This design was run with modified .lib files in place of the original ASAP7 PDK's. Gate delays, capacitances and power were changed (see the excerpt below), so these are not the results of the original ASAP7. The PDK's .lef, .gds and wire RC files are unchanged.

<file path="config.mk">
export PLATFORM = asap7
export DESIGN_NAME = fanout_fifo_nway
export DESIGN_NICKNAME = d
export VERILOG_FILES = /design/src/rtl/fanout_fifo_nway.sv
export SDC_FILE = /design/constraint.sdc
export NUM_CORES = 2
export LEC_CHECK = 0
export BC_NLDM_LIB_FILES = /design/modified/asap7sc7p5t_AO_RVT_FF_nldm_211120.lib /design/modified/asap7sc7p5t_INVBUF_RVT_FF_nldm_220122.lib /design/modified/asap7sc7p5t_OA_RVT_FF_nldm_211120.lib /design/modified/asap7sc7p5t_SIMPLE_RVT_FF_nldm_211120.lib /design/modified/asap7sc7p5t_SEQ_RVT_FF_nldm_220123.lib
export BUFFER_PORTS_ARGS = -buffer_cell BUFx2_ASAP7_75t_R
export CAP_MARGIN = 10
export CORE_ASPECT_RATIO = 1.5
export CORE_UTILIZATION = 60
export CORNER = BC
export CTS_CLUSTER_DIAMETER = 50
export CTS_CLUSTER_SIZE = 25
export DETAILED_ROUTE_END_ITERATION = 16
export GPL_ROUTABILITY_DRIVEN = 0
export HOLD_SLACK_MARGIN = 8.0
export PLACE_DENSITY = 0.79
export SETUP_SLACK_MARGIN = 5.0
export SYNTH_ARGS = -nofsm -noshare
export SYNTH_HDL_FRONTEND = slang
export SYNTH_SLANG_ARGS = --single-unit
</file>
<file path="constraint.sdc">
# times in ps, capacitances in fF
create_clock -name clock -period 510 [get_ports clock]
set_input_delay 25.5 -clock clock [delete_from_list [all_inputs] [get_ports clock]]
set_output_delay 25.5 -clock clock [all_outputs]
set_load 1 [all_outputs]
</file>
<file path="src/rtl/fanout_fifo_nway.sv">
// fanout_fifo_nway: replicates one token stream into NUM_OUT independently drained FIFO channels
module fanout_fifo_nway #(
  parameter int WIDTH_DATA   = 32,
  parameter int NUM_OUT      = 4,
  parameter int DEPTH_FIFO   = 16,
  parameter int THRESHOLD    = DEPTH_FIFO / 2,
  parameter int WIDTH_LENGTH = 8
) (
  input  logic                          clock,
  input  logic                          reset,
  input  logic                          I_Valid,
  input  logic [WIDTH_DATA-1:0]         I_Data,
  input  logic                          I_Last,
  output logic                          O_Nack,
  input  logic                          I_Mode,
  input  logic [NUM_OUT-1:0]            I_Mask,
  output logic [NUM_OUT-1:0]            O_Valid,
  output logic [NUM_OUT*WIDTH_DATA-1:0] O_Data,
  output logic [NUM_OUT-1:0]            O_Last,
  input  logic [NUM_OUT-1:0]            I_Nack,
  output logic [NUM_OUT-1:0]            O_Grt,
  output logic [WIDTH_LENGTH-1:0]       O_Len,
  output logic                          O_Busy
);
  localparam int AW = $clog2(DEPTH_FIFO);
  localparam logic [1:0] IDLE = 2'd0, RUN = 2'd1, DROP = 2'd2;
  logic [1:0] state;
  logic [NUM_OUT-1:0] grt, tgt, full;
  logic [WIDTH_LENGTH-1:0] cnt, len, cnt_inc;
  logic acc;
  assign tgt = state == IDLE ? (I_Mode ? I_Mask : '1) : grt;
  assign O_Nack = state != DROP && |(tgt & full);
  assign acc = I_Valid & ~O_Nack;
  assign cnt_inc = &cnt ? cnt : cnt + WIDTH_LENGTH'(1);
  assign O_Grt = grt;
  assign O_Len = len;
  assign O_Busy = state != IDLE || |O_Valid;
  // message sequencing: latch target on the header, count words, publish length on the last word
  always_ff @(posedge clock or negedge reset)
    if (!reset) begin
      state <= IDLE;
      grt <= '0;
      cnt <= '0;
      len <= '0;
    end else if (state == IDLE) begin
      grt <= acc ? tgt : '0;
      if (acc) begin
        cnt <= WIDTH_LENGTH'(1);
        if (I_Last) len <= WIDTH_LENGTH'(1);
        else state <= |tgt ? RUN : DROP;
      end
    end else if (acc) begin
      cnt <= cnt_inc;
      if (I_Last) begin
        len <= cnt_inc;
        grt <= '0;
        state <= IDLE;
      end
    end
  for (genvar k = 0; k < NUM_OUT; k++) begin : ch
    logic [WIDTH_DATA:0] mem [DEPTH_FIFO];
    logic [AW-1:0] wp, rp;
    logic [AW:0] occ;
    logic push, pop;
    assign push = acc & tgt[k];
    assign pop = O_Valid[k] & ~I_Nack[k];
    assign O_Valid[k] = occ != '0;
    assign full[k] = occ >= (AW+1)'(THRESHOLD);
    assign {O_Last[k], O_Data[k*WIDTH_DATA +: WIDTH_DATA]} = mem[rp];
    // storage is never reset; stale words are masked by an empty count
    always_ff @(posedge clock)
      if (push) mem[wp] <= {I_Last, I_Data};
    // pointers and occupancy; simultaneous push and pop leave the count unchanged
    always_ff @(posedge clock or negedge reset)
      if (!reset) begin
        wp <= '0;
        rp <= '0;
        occ <= '0;
      end else begin
        wp <= wp + AW'(push);
        rp <= rp + AW'(pop);
        occ <= occ + (AW+1)'(push) - (AW+1)'(pop);
      end
  end
endmodule

</file>
<file path="asap7_excerpts/config.mk">
# Some lines of asap7/config.mk
# A value set with ?= is a default, which the design's own settings replace.
export DONT_USE_CELLS          = *x1p*_ASAP7* *xp*_ASAP7*
export DONT_USE_CELLS          += SDF* ICG*
export IO_PLACER_H             ?= M4
export IO_PLACER_V             ?= M5
export MIN_ROUTING_LAYER       ?= M2
export MIN_CLK_ROUTING_LAYER   ?= M4
export MAX_ROUTING_LAYER       ?= M7
</file>
<file path="asap7_excerpts/tech.lef">
# Some lines of asap7/lef/asap7_tech_1x_201209.lef
LAYER M2
  TYPE ROUTING ;
  DIRECTION HORIZONTAL ;
  WIDTH 0.018 ;
  PITCH 0.045 0.036 ;
END M2
LAYER M3
  TYPE ROUTING ;
  DIRECTION VERTICAL ;
  PITCH 0.036 ;
  WIDTH 0.018 ;
END M3
LAYER M4
  TYPE ROUTING ;
  DIRECTION HORIZONTAL ;
  PITCH 0.048 ;
  WIDTH 0.024 ;
END M4
LAYER M5
  TYPE ROUTING ;
  DIRECTION VERTICAL ;
  PITCH 0.048 ;
  WIDTH 0.024 ;
END M5
LAYER M6
  TYPE ROUTING ;
  DIRECTION HORIZONTAL ;
  PITCH 0.064 ;
  WIDTH 0.032 ;
END M6
LAYER M7
  TYPE ROUTING ;
  DIRECTION VERTICAL ;
  PITCH 0.064 ;
  WIDTH 0.032 ;
  TYPE ROUTING ;
  DIRECTION VERTICAL ;
END M7
# Some lines of asap7/lef/asap7sc7p5t_28_R_1x_220121a.lef
SITE asap7sc7p5t
  CLASS CORE ;
  SIZE 0.054 BY 0.270 ;
END asap7sc7p5t
</file>
<file path="asap7_excerpts/setRC.tcl">
# Some lines of asap7/setRC.tcl
# Resistance in kohm and capacitance in fF, per um of wire. Final timing uses extracted values instead.
set_layer_rc -layer M2 -resistance 4.62311E-02 -capacitance 1.84542E-01
set_layer_rc -layer M3 -resistance 3.63251E-02 -capacitance 1.53955E-01
set_layer_rc -layer M4 -resistance 2.03083E-02 -capacitance 1.89434E-01
set_layer_rc -layer M5 -resistance 1.93005E-02 -capacitance 1.71593E-01
set_layer_rc -layer M6 -resistance 1.18619E-02 -capacitance 1.76146E-01
set_layer_rc -layer M7 -resistance 1.25311E-02 -capacitance 1.47030E-01
set_wire_rc -signal -resistance 3.23151E-02 -capacitance 1.73323E-01
set_wire_rc -clock -resistance 5.13971E-02 -capacitance 1.44549E-01
</file>
<file path="asap7_excerpts/modified/cells.lib">
/* modified .lib (not the original values) */
/* An excerpt, not the whole library; the values are the modified ones that the flow read. Cells:
   for some kinds of gate, the type with the most instances after synthesis. Some cells of the worst
   setup path after synthesis are included. Delay tables are given for some arcs of that path, cut
   to the rows and columns near its slews and loads. Of an arc's conditions, only those that set its
   delay on the path are kept. Further tables are examples, with their first few index points only.
   Units and nominal conditions, the same in each file, are given once. Other cells, attributes and
   tables are omitted. */
/* /design/modified/asap7sc7p5t_AO_RVT_FF_nldm_211120.lib (modified) */
library (asap7sc7p5t_AO_RVT_FF_nldm_211120) {
  delay_model : table_lookup;
  capacitive_load_unit (1,ff);
  leakage_power_unit : "1pW";
  time_unit : "1ps";
  voltage_unit : "1V";
  nom_voltage : 0.77;
  lu_table_template (delay_template_7x7_x1) {
    variable_1 : input_net_transition;
    variable_2 : total_output_net_capacitance;
  }
  power_lut_template (power_template_7x7_x1) {
    variable_1 : input_transition_time;
    variable_2 : total_output_net_capacitance;
  }
  cell (AO21x1_ASAP7_75t_R) {
    area : 0.08748;
    leakage_power () {
      value : 127.944;
    }
    pin (Y) {
      direction : output;
      function : "(A1 * A2) + (B)";
      timing () {
        related_pin : "A1";
        timing_sense : positive_unate;
        timing_type : combinational;
        cell_fall (delay_template_7x7_x1) {
          index_1 ("5, 10, 20, 40");
          index_2 ("1.44, 2.88");
          values ( \
            "16.6055, 20.4263", \
            "18.1116, 21.9374", \
            "21.0348, 24.8677", \
            "25.3352, 29.2782" \
          );
        }
      }
      internal_power () {
        related_pin : "B";
        when : "(!A1 * !A2)";
        rise_power (power_template_7x7_x1) {
          index_1 ("5, 10, 20");
          index_2 ("0.72, 1.44");
          values ( \
            "0.0685097, 0.0717327", \
            "0.0652201, 0.0678722", \
            "0.063294, 0.0656981" \
          );
        }
      }
    }
    pin (A1) {
      direction : input;
      capacitance : 0.694409;
    }
    pin (A2) {
      direction : input;
      capacitance : 0.710274;
    }
    pin (B) {
      direction : input;
      capacitance : 0.710599;
    }
  }
}
/* /design/modified/asap7sc7p5t_INVBUF_RVT_FF_nldm_220122.lib (modified) */
library (asap7sc7p5t_INVBUF_RVT_FF_nldm_211120) {
  lu_table_template (delay_template_7x7_x1) {
    variable_1 : input_net_transition;
    variable_2 : total_output_net_capacitance;
  }
  cell (BUFx2_ASAP7_75t_R) {
    area : 0.0729;
    leakage_power () {
      value : 112.202;
    }
    pin (Y) {
      direction : output;
      function : "A";
    }
    pin (A) {
      direction : input;
      capacitance : 0.628976;
    }
  }
  cell (BUFx3_ASAP7_75t_R) {
    area : 0.08748;
    pin (Y) {
      direction : output;
      function : "A";
      timing () {
        related_pin : "A";
        timing_sense : positive_unate;
        timing_type : combinational;
        cell_fall (delay_template_7x7_x1) {
          index_1 ("5, 10, 20");
          index_2 ("5.76, 11.52");
          values ( \
            "14.6869, 18.9568", \
            "16.1183, 20.3899", \
            "18.8644, 23.1475" \
          );
        }
      }
    }
    pin (A) {
      direction : input;
      capacitance : 0.755929;
    }
  }
  cell (INVx1_ASAP7_75t_R) {
    area : 0.04374;
    leakage_power () {
      value : 53.4906;
    }
    pin (Y) {
      direction : output;
      function : "!A";
      timing () {
        related_pin : "A";
        timing_sense : negative_unate;
        timing_type : combinational;
        cell_fall (delay_template_7x7_x1) {
          index_1 ("10, 20");
          index_2 ("0.72, 1.44");
          values ( \
            "7.15162, 9.60342", \
            "9.00409, 12.2938" \
          );
        }
      }
    }
    pin (A) {
      direction : input;
      capacitance : 0.786273;
    }
  }
}
/* /design/modified/asap7sc7p5t_OA_RVT_FF_nldm_211120.lib (modified) */
library (asap7sc7p5t_OA_RVT_FF_nldm_211120) {
  lu_table_template (delay_template_7x7_x1) {
    variable_1 : input_net_transition;
    variable_2 : total_output_net_capacitance;
  }
  cell (OA211x2_ASAP7_75t_R) {
    area : 0.11664;
    leakage_power () {
      value : 184.582;
    }
    pin (Y) {
      direction : output;
      function : "(A1 * B * C) + (A2 * B * C)";
    }
    pin (A1) {
      direction : input;
      capacitance : 0.459991;
    }
    pin (A2) {
      direction : input;
      capacitance : 0.484856;
    }
    pin (B) {
      direction : input;
      capacitance : 0.371464;
    }
    pin (C) {
      direction : input;
      capacitance : 0.380172;
    }
  }
  cell (OA33x2_ASAP7_75t_R) {
    area : 0.1458;
    pin (Y) {
      direction : output;
      function : "(A1 * B1) + (A1 * B2) + (A1 * B3) + (A2 * B1) + (A2 * B2) + (A2 * B3) + (A3 * B1) + (A3 * B2) + (A3 * B3)";
      timing () {
        related_pin : "B2";
        timing_sense : positive_unate;
        timing_type : combinational;
        when : "(A1 * !A2 * !A3 * !B1 * !B3)";
        cell_fall (delay_template_7x7_x1) {
          index_1 ("5, 10, 20");
          index_2 ("1.44, 2.88, 5.76");
          values ( \
            "28.2946, 31.9272, 37.6598", \
            "29.3996, 33.0328, 38.7571", \
            "31.7924, 35.4196, 41.1335" \
          );
        }
      }
    }
    pin (A1) {
      direction : input;
      capacitance : 0.491751;
    }
    pin (A2) {
      direction : input;
      capacitance : 0.466996;
    }
    pin (A3) {
      direction : input;
      capacitance : 0.521511;
    }
    pin (B1) {
      direction : input;
      capacitance : 0.520911;
    }
    pin (B2) {
      direction : input;
      capacitance : 0.5044;
    }
    pin (B3) {
      direction : input;
      capacitance : 0.551551;
    }
  }
}
/* /design/modified/asap7sc7p5t_SIMPLE_RVT_FF_nldm_211120.lib (modified) */
library (asap7sc7p5t_SIMPLE_RVT_FF_nldm_250407) {
  lu_table_template (delay_template_7x7) {
    variable_1 : input_net_transition;
    variable_2 : total_output_net_capacitance;
  }
  power_lut_template (power_template_7x7) {
    variable_1 : input_transition_time;
    variable_2 : total_output_net_capacitance;
  }
  cell (AND3x1_ASAP7_75t_R) {
    area : 0.08748;
    cell_leakage_power : 79.3132;
    leakage_power () {
      value : 79.3132;
    }
    pin (Y) {
      direction : output;
      function : "(A * B * C)";
    }
    pin (A) {
      direction : input;
      capacitance : 0.679455;
    }
    pin (B) {
      direction : input;
      capacitance : 0.636945;
    }
    pin (C) {
      direction : input;
      capacitance : 0.671234;
    }
  }
  cell (AND4x1_ASAP7_75t_R) {
    area : 0.10206;
    pin (Y) {
      direction : output;
      function : "(A * B * C * D)";
      timing () {
        related_pin : "A";
        timing_sense : positive_unate;
        timing_type : combinational;
        cell_rise (delay_template_7x7) {
          index_1 ("20, 40");
          index_2 ("0.72, 1.44");
          values ( \
            "25.2892, 28.4759", \
            "29.4896, 32.7365" \
          );
        }
      }
    }
    pin (A) {
      direction : input;
      capacitance : 0.683894;
    }
    pin (B) {
      direction : input;
      capacitance : 0.638413;
    }
    pin (C) {
      direction : input;
      capacitance : 0.636595;
    }
    pin (D) {
      direction : input;
      capacitance : 0.655258;
    }
  }
  cell (FAx1_ASAP7_75t_R) {
    area : 0.20412;
    cell_leakage_power : 229.779;
    leakage_power () {
      value : 229.779;
    }
    pin (CON) {
      direction : output;
      function : "(!A * !B) + (!A * !CI) + (!B * !CI)";
      timing () {
        related_pin : "B";
        timing_sense : negative_unate;
        timing_type : combinational;
        when : "(!A * CI)";
        cell_rise (delay_template_7x7) {
          index_1 ("10, 20");
          index_2 ("0.72, 1.44, 2.88, 5.76");
          values ( \
            "12.8887, 15.9638, 21.9171, 33.6016", \
            "15.2193, 18.2938, 24.29, 36.0407" \
          );
        }
      }
    }
    pin (SN) {
      direction : output;
      function : "(A * B * !CI) + (A * !B * CI) + (!A * B * CI) + (!A * !B * !CI)";
    }
    pin (A) {
      direction : input;
      capacitance : 1.87982;
    }
    pin (B) {
      direction : input;
      capacitance : 2.06262;
    }
    pin (CI) {
      direction : input;
      capacitance : 1.51919;
    }
  }
  cell (NAND2x1_ASAP7_75t_R) {
    area : 0.08748;
    cell_leakage_power : 94.1994;
    leakage_power () {
      value : 94.1994;
    }
    pin (Y) {
      direction : output;
      function : "(!A) + (!B)";
      timing () {
        related_pin : "B";
        timing_sense : negative_unate;
        timing_type : combinational;
        cell_fall (delay_template_7x7) {
          index_1 ("10, 20, 40");
          index_2 ("0.72, 1.44, 2.88, 5.76");
          values ( \
            "7.39537, 9.57575, 13.169, 20.1287", \
            "8.9565, 11.8508, 16.4503, 23.7706", \
            "10.7265, 14.6107, 20.6947, 30.1886" \
          );
        }
      }
      internal_power () {
        related_pin : "B";
        rise_power (power_template_7x7) {
          index_1 ("5, 10, 20");
          index_2 ("0.72, 1.44, 2.88");
          values ( \
            "0.199424, 0.218035, 0.235063", \
            "0.181886, 0.198033, 0.216814", \
            "0.175686, 0.185346, 0.198305" \
          );
        }
      }
    }
    pin (A) {
      direction : input;
      capacitance : 0.992662;
    }
    pin (B) {
      direction : input;
      capacitance : 0.994106;
    }
  }
  cell (NOR2x1_ASAP7_75t_R) {
    area : 0.08748;
    cell_leakage_power : 50.9189;
    leakage_power () {
      value : 50.9189;
    }
    pin (Y) {
      direction : output;
      function : "(!A * !B)";
      timing () {
        related_pin : "B";
        timing_sense : negative_unate;
        timing_type : combinational;
        cell_fall (delay_template_7x7) {
          index_1 ("5, 10");
          index_2 ("1.44, 2.88, 5.76");
          values ( \
            "8.34678, 12.1671, 19.6007", \
            "9.97955, 13.8371, 21.3179" \
          );
        }
      }
    }
    pin (A) {
      direction : input;
      capacitance : 0.936918;
    }
    pin (B) {
      direction : input;
      capacitance : 0.949603;
    }
  }
  cell (OR3x1_ASAP7_75t_R) {
    area : 0.08748;
    cell_leakage_power : 104.842;
    leakage_power () {
      value : 104.842;
    }
    pin (Y) {
      direction : output;
      function : "(A) + (B) + (C)";
      timing () {
        related_pin : "A";
        timing_sense : positive_unate;
        timing_type : combinational;
        cell_rise (delay_template_7x7) {
          index_1 ("5, 10");
          index_2 ("0.72, 1.44, 2.88");
          values ( \
            "7.38929, 8.92891, 11.8147", \
            "8.43023, 9.9718, 12.8631" \
          );
        }
      }
    }
    pin (A) {
      direction : input;
      capacitance : 0.738675;
    }
    pin (B) {
      direction : input;
      capacitance : 0.692901;
    }
    pin (C) {
      direction : input;
      capacitance : 0.730283;
    }
  }
  cell (TIEHIx1_ASAP7_75t_R) {
    area : 0.04374;
    cell_leakage_power : 1.11565;
    leakage_power () {
      value : 1.11565;
    }
    pin (H) {
      direction : output;
      function : "1";
    }
  }
  cell (XNOR2x2_ASAP7_75t_R) {
    area : 0.16038;
    cell_leakage_power : 172.889;
    leakage_power () {
      value : 172.889;
    }
    pin (Y) {
      direction : output;
      function : "(A * B) + (!A * !B)";
      timing () {
        related_pin : "B";
        timing_sense : non_unate;
        timing_type : combinational;
        cell_rise (delay_template_7x7) {
          index_1 ("10, 20, 40, 80");
          index_2 ("1.44, 2.88");
          values ( \
            "17.3984, 19.2113", \
            "19.5058, 21.3176", \
            "22.3872, 24.2008", \
            "26.5482, 28.3711" \
          );
        }
      }
    }
    pin (A) {
      direction : input;
      capacitance : 1.12553;
    }
    pin (B) {
      direction : input;
      capacitance : 1.05491;
    }
  }
}
/* /design/modified/asap7sc7p5t_SEQ_RVT_FF_nldm_220123.lib (modified) */
library (asap7sc7p5t_SEQ_RVT_FF_nldm_220123) {
  lu_table_template (delay_template_7x7) {
    variable_1 : input_net_transition;
    variable_2 : total_output_net_capacitance;
  }
  power_lut_template (passive_power_template_7x1) {
    variable_1 : input_transition_time;
  }
  cell (DFFASRHQNx1_ASAP7_75t_R) {
    area : 0.37908;
    pin (QN) {
      direction : output;
      function : "IQN";
      timing () {
        related_pin : "CLK";
        timing_sense : non_unate;
        timing_type : rising_edge;
        cell_rise (delay_template_7x7) {
          index_1 ("5, 10");
          index_2 ("2.88, 5.76, 11.52");
          values ( \
            "34.7291, 41.9875, 54.3348", \
            "35.8751, 43.132, 55.507" \
          );
        }
      }
    }
    pin (CLK) {
      direction : input;
      capacitance : 0.402522;
    }
    pin (D) {
      direction : input;
      capacitance : 0.498743;
    }
    pin (RESETN) {
      direction : input;
      capacitance : 0.642327;
    }
    pin (SETN) {
      direction : input;
      capacitance : 0.931568;
    }
    ff (IQN,IQNN) {
      clear : "!SETN";
      clocked_on : "CLK";
      next_state : "!D";
      preset : "!RESETN";
    }
  }
  cell (DFFHQNx1_ASAP7_75t_R) {
    area : 0.2916;
    leakage_power () {
      value : 206.456;
    }
    pin (QN) {
      direction : output;
      function : "IQN";
    }
    pin (CLK) {
      direction : input;
      capacitance : 0.417608;
      internal_power () {
        when : "(!D * !QN)";
        fall_power (passive_power_template_7x1) {
          index_1 ("5, 10");
          values ( \
            "0.532855, 0.528554" \
          );
        }
      }
    }
    pin (D) {
      direction : input;
      capacitance : 0.49708;
    }
    ff (IQN,IQNN) {
      clocked_on : "CLK";
      next_state : "!D";
    }
  }
}
</file>
# results with the modified .lib
### The excerpt's cells in the synthesized netlist

Cells by type
* DFFHQNx1: number 2112, total area 615.859 µm²
* AO21x1: number 1772, total area 155.015 µm²
* NAND2x1: number 1648, total area 144.167 µm²
* NOR2x1: number 1276, total area 111.624 µm²
* BUFx2: number 1019, total area 74.285 µm²
* INVx1: number 995, total area 43.521 µm²
* OA211x2: number 926, total area 108.009 µm²
* OR3x1: number 323, total area 28.256 µm²
* AND3x1: number 220, total area 19.246 µm²
* DFFASRHQNx1: number 74, total area 28.052 µm²
* BUFx3: number 69, total area 6.036 µm²
* XNOR2x2: number 53, total area 8.500 µm²
* AND4x1: number 14, total area 1.429 µm²
* FAx1: number 4, total area 0.816 µm²
* OA33x2: number 2, total area 0.292 µm²
* TIEHIx1: number 1, total area 0.044 µm²
* types not in the excerpt (24): number 1483, total area 158.033 µm²
* total: number 11991, total area 1503.183 µm²

### Cell delays on the worst setup path before layout

OpenSTA, ideal clock, no wires.

* path type: reg-to-reg
* clock arrival at the launching flip-flop: 0.0 ps

Arcs
* DFFASRHQNx1: arc CLK to QN, transitions rise to rise, slew at the input 0.0 ps, fanout 5, output load 4.19 fF, arc delay 36.9 ps, output arrival 36.9 ps
* NAND2x1: arc B to Y, transitions rise to fall, slew at the input 26.2 ps, fanout 3, output load 1.96 fF, arc delay 14.5 ps, output arrival 51.4 ps
* BUFx3: arc A to Y, transitions fall to fall, slew at the input 19.1 ps, fanout 10, output load 7.73 fF, arc delay 20.1 ps, output arrival 71.5 ps
* AND2x2: arc B to Y, transitions fall to fall, slew at the input 14.3 ps, fanout 2, output load 1.23 fF, arc delay 18.5 ps, output arrival 89.9 ps
* OA33x2: arc B2 to Y, transitions fall to fall, slew at the input 7.7 ps, fanout 1, output load 0.68 fF, arc delay 27.0 ps, output arrival 116.9 ps
* AO21x1: arc A1 to Y, transitions fall to fall, slew at the input 11.0 ps, fanout 1, output load 1.45 fF, arc delay 18.4 ps, output arrival 135.3 ps
* BUFx6f: arc A to Y, transitions fall to fall, slew at the input 10.7 ps, fanout 10, output load 10.19 fF, arc delay 15.4 ps, output arrival 150.8 ps
* BUFx3: arc A to Y, transitions fall to fall, slew at the input 10.8 ps, fanout 10, output load 9.16 fF, arc delay 18.8 ps, output arrival 169.6 ps
* NAND2x1: arc A to Y, transitions fall to rise, slew at the input 16.2 ps, fanout 5, output load 4.74 fF, arc delay 26.7 ps, output arrival 196.3 ps
* XNOR2x2: arc B to Y, transitions rise to rise, slew at the input 40.6 ps, fanout 1, output load 0.95 fF, arc delay 21.8 ps, output arrival 218.1 ps
* NOR2x1: arc B to Y, transitions rise to fall, slew at the input 6.6 ps, fanout 1, output load 2.06 fF, arc delay 10.5 ps, output arrival 228.7 ps
* FAx1: arc B to CON, transitions fall to rise, slew at the input 19.4 ps, fanout 3, output load 2.54 fF, arc delay 22.8 ps, output arrival 251.4 ps
* AND4x1: arc A to Y, transitions rise to rise, slew at the input 36.3 ps, fanout 1, output load 0.79 fF, arc delay 29.0 ps, output arrival 280.4 ps
* INVx1: arc A to Y, transitions rise to fall, slew at the input 12.5 ps, fanout 1, output load 0.96 fF, arc delay 8.5 ps, output arrival 288.9 ps
* NAND2x1: arc A to Y, transitions fall to rise, slew at the input 9.8 ps, fanout 1, output load 1.05 fF, arc delay 12.2 ps, output arrival 301.2 ps
* XNOR2x2: arc B to Y, transitions rise to rise, slew at the input 14.4 ps, fanout 1, output load 0.50 fF, arc delay 17.1 ps, output arrival 318.3 ps

* arrival time: 318.3 ps
* required time: 499.1 ps
* setup slack: 180.8 ps

# results with the modified .lib
==> results.json <==
{
  "fin_skew_ps": 19.7,
  "endpoint_kind": "output port",
  "critPathKind": "reg -> out",
  "avgViaCountPerCell": 8.38,
  "die_x_um": 42.9,
  "required_ps": 485,
  "use_m2_pct": 31.8,
  "grt_pass1_vias": 91900,
  "rr_endpoint": "ch[1].occ[4]$_DFF_PN0_",
  "wire_per_inst_um": 2.80,
  "place_ws_ps": 101,
  "critical_path.max_stage_delay_ps": 63,
  "fin_nets": 11700,
  "syn_area_per_cell_um2": 0.125,
  "root_buffer": "BUFx16f",
  "numCtsBuffers": 97,
  "yosysWarningCount": 1,
  "layout_worst_path_cycle_share_pct": 104,
  "fmax_mhz": 1880,
  "final_util_pct": 61.7,
  "synth_most_common_cell": "DFFHQNx1",
  "cp.arrival_ps": 507,
  "syn_inst": 12000,
  "crit_buf_inv": 3,
  "synth_top_flop_cell": "DFFHQNx1",
  "r2r-start": "state[0]$_DFFE_PN0P_",
  "switching_share_pct": 38.4,
  "leakage_nw": 1420,
  "grt-ovfl-total": 0,
  "tightest_slew_ps": 393,
  "grt_pass1_wl_mm": 51.1,
  "cap_violations": 0,
  "hold_class": "in -> reg",
  "p_seq_share_pct": 34.5,
  "ios": 195,
  "synthTopCellsByArea": "DFFHQNx1 (41%), AO21x1 (10%), NAND2x1 (9.6%), NOR2x1 (7.4%), OA211x2 (7.2%)",
  "top_usage_layer": "M3",
  "rr_worst_depth": 12,
  "crit_family": "buffers and inverters",
  "cts.path.max_buffers": 3,
  "p_clk_share_pct": 19.1,
  "max-vdd-ir-drop_mv": 9.38,
  "seq_area_frac_synth_pct": 42.8,
  "layout_min_cycle_time_ps": 533,
  "internal_power_mw": 14.5,
  "syn_to_final_growth_pct": 2.27,
  "synth.cell_area_mm2": 0.00150,
  "path_max_fanout": 140,
  "r2r_slack_ps": 84,
  "cp_slowest_cell": "DFFASRHQNx1",
  "gr-usage-m4_pct": 2.77,
  "antenna_cells": 0,
  "status": "finished, violations left",
  "die_h_um": 63.3,
  "route.detailed.drc": 0,
  "synth_async_sr_flop_share_pct": 3.39,
  "synth_largest_area_cell": "DFFHQNx1",
  "n_fill_cell": 12300,
  "cts_sinks": 2186,
  "cts_tree": "built",
  "rsz0062_at_grt": "false",
  "start_util_pct": 60.3,
  "core_mm2": 0.00249,
  "io_buffers": 194,
  "synth_commonest_cells": "DFFHQNx1 (2,112), AO21x1 (1,772), NAND2x1 (1,648)",
  "crit_start": "ch[2].rp[0]$_DFF_PN0_",
  "setup_ws_ps": -22.5,
  "cts_max_level": 3,
  "num_vias": 103000,
  "slew_headroom_pct": -22.8,
  "drv_slew": 115,
  "rows": 226,
  "fin_tns_setup_ps": -113,
  "drt_iter0_drc": 2433,
  "ant_nets": 0,
  "grtUsageTotal_pct": 14.6,
  "first_pass_iters": 5,
  "cp-start-kind": "flop",
  "crit_end": "O_Data[82]",
  "switchingPower_mw": 9.02,
  "cp.depth": 7,
  "comb_power_share_pct": 46.4,
  "clk_latency_ps": 94,
  "drive_above_1_share_pct": 24.0,
  "failed_checks": "slew limit, setup timing",
  "ys_ff_latch": 2186,
  "grt_max_degree": 155,
  "synth_top_area_share_pct": 41.0,
  "hpwl_mm": 20.2,
  "final-setup-viol-count": 8,
  "path_clk_slew_ps": 15,
  "wl_mm": 34.4,
  "crit_chain": "BUFx6f, BUFx4f, OA211x2, OR3x1, AND3x1, AO21x1, BUFx2",
  "m3_usage_pct": 33.3,
  "cellPowerDensity_mw_per_mm2": 15300,
  "hold_viol_final": 0,
  "synth.distinct_cells": 40,
  "fp.dieArea_mm2": 0.00271
}
[cell usage in the layout (no fill, tap or decap), types with 156 or more instances in the layout]
cell      Yosys  final
DFFHQNx1   2112   2112
OR3x1       323    323
OA211x2     926    926
OA21x2      768    768
AO21x1     1772   1771
BUFx2      1019    456
INVx1       995    986
NOR2x1     1276   1276
AND3x1      220    186
NAND2x1    1648   1648
BUFx3        69    156
OAI21x1     269    269
[how the worst min path moves through the flow]
stage | slack, ps | to | startpoint | cells past startpoint
4_1_cts | 8 | ch[2].mem[14][29]$_DFFE_PP_ | I_Data[29] | 3
3_5_place_dp | 28 | ch[3].mem[9][11]$_DFFE_PP_ | ch[3].mem[9][11]$_DFFE_PP_ | 1
5_1_grt | 11 | ch[2].mem[14][29]$_DFFE_PP_ | I_Data[29] | 3
3_3_place_gp | 28 | ch[3].mem[9][26]$_DFFE_PP_ | ch[3].mem[9][26]$_DFFE_PP_ | 1
2_1_floorplan | 13 | O_Grt[0]$_DFFE_PN0P_ | reset | 0
6_report | 14 | ch[2].mem[14][29]$_DFFE_PP_ | I_Data[29] | 3
[worst min-delay path: stages]
cell,delay [ps]
BUFx2,9
BUFx2,36
AO21x1,32
[power groups by stage]
| stage | registers [mW] | logic, mW | clock network (mW) |
|---|---|---|---|
| global placement | 8.22 | 10.6 | 0 |
| detailed placement | 8.25 | 10.7 | 0 |
| global route | 8.17 | 11.3 | 4.66 |
| floorplan | 7.99 | 9.29 | 0 |
| CTS | 8.09 | 10.8 | 4.50 |
| finish | 8.10 | 10.9 | 4.49 |
[per-layer routing]
layer | vias up | routed length (um) | part of all wire, %
M4 | 577 | 4110 | 12
M1 | 38600 | - | -
M6 | 2 | 18 | 0.052
M5 | 10 | 918 | 2.7
M7 | - | 12 | 0.035
M3 | 6621 | 18200 | 53
M2 | 56900 | 11100 | 32
[sequential cells by signal, indices dropped and copies added, names as in the netlist]
name / cells
O_Grt: 4
ch.wp: 16
ch.occ: 20
O_Len: 8
ch.rp: 16
state: 2
ch.mem: 2112
cnt: 8
[stage by stage]
stage          power, mW  instance area (um2)  cells  hold slack (ps)
6_report            23.5                 1540  12300             14.4
3_3_place_gp        18.8                 1470  11900             27.5
4_1_cts             23.4                 1540  12300             8.04
3_5_place_dp        18.9                 1470  11900             27.8
2_1_floorplan       17.3                 1510  12100             12.8
5_1_grt             24.2                 1540  12300             11.1
[kinds of logic after synthesis]
kind of cell | synth area share (%)
flip-flops | 42.8
other | 0.00291
XOR/XNOR | 0.629
buffers and inverters | 8.87
adder cells (fa/ha/maj) | 0.0543
AO/OA/AOI/OAI | 25.9
AND/OR/NAND/NOR | 21.7
[layout make-up]
cell class / count / area (um2) / share of cell area (%)
clock buffer: 112 / 44.9 / 2.92
tap: 566 / 16.5 / 1.07
timing repair buffer: 678 / 57.3 / 3.73
multi-input combinational: 7644 / 727 / 47.3
sequential: 2186 / 644 / 41.9
tie: 74 / 3.24 / 0.211
inverter: 996 / 43.8 / 2.85
clock inverter: 3 / 0.846 / 0.0550
[timing repair]
action / 4_1_cts / 5_1_grt
endpoints found under the setup margin: 0 / 2
hold endpoints to repair: 1041 / 0
resized for setup: 0 / 2
hold buffers: 251 / 0
setup buffers: 0 / 0
(Power assumes the default switching activity.)
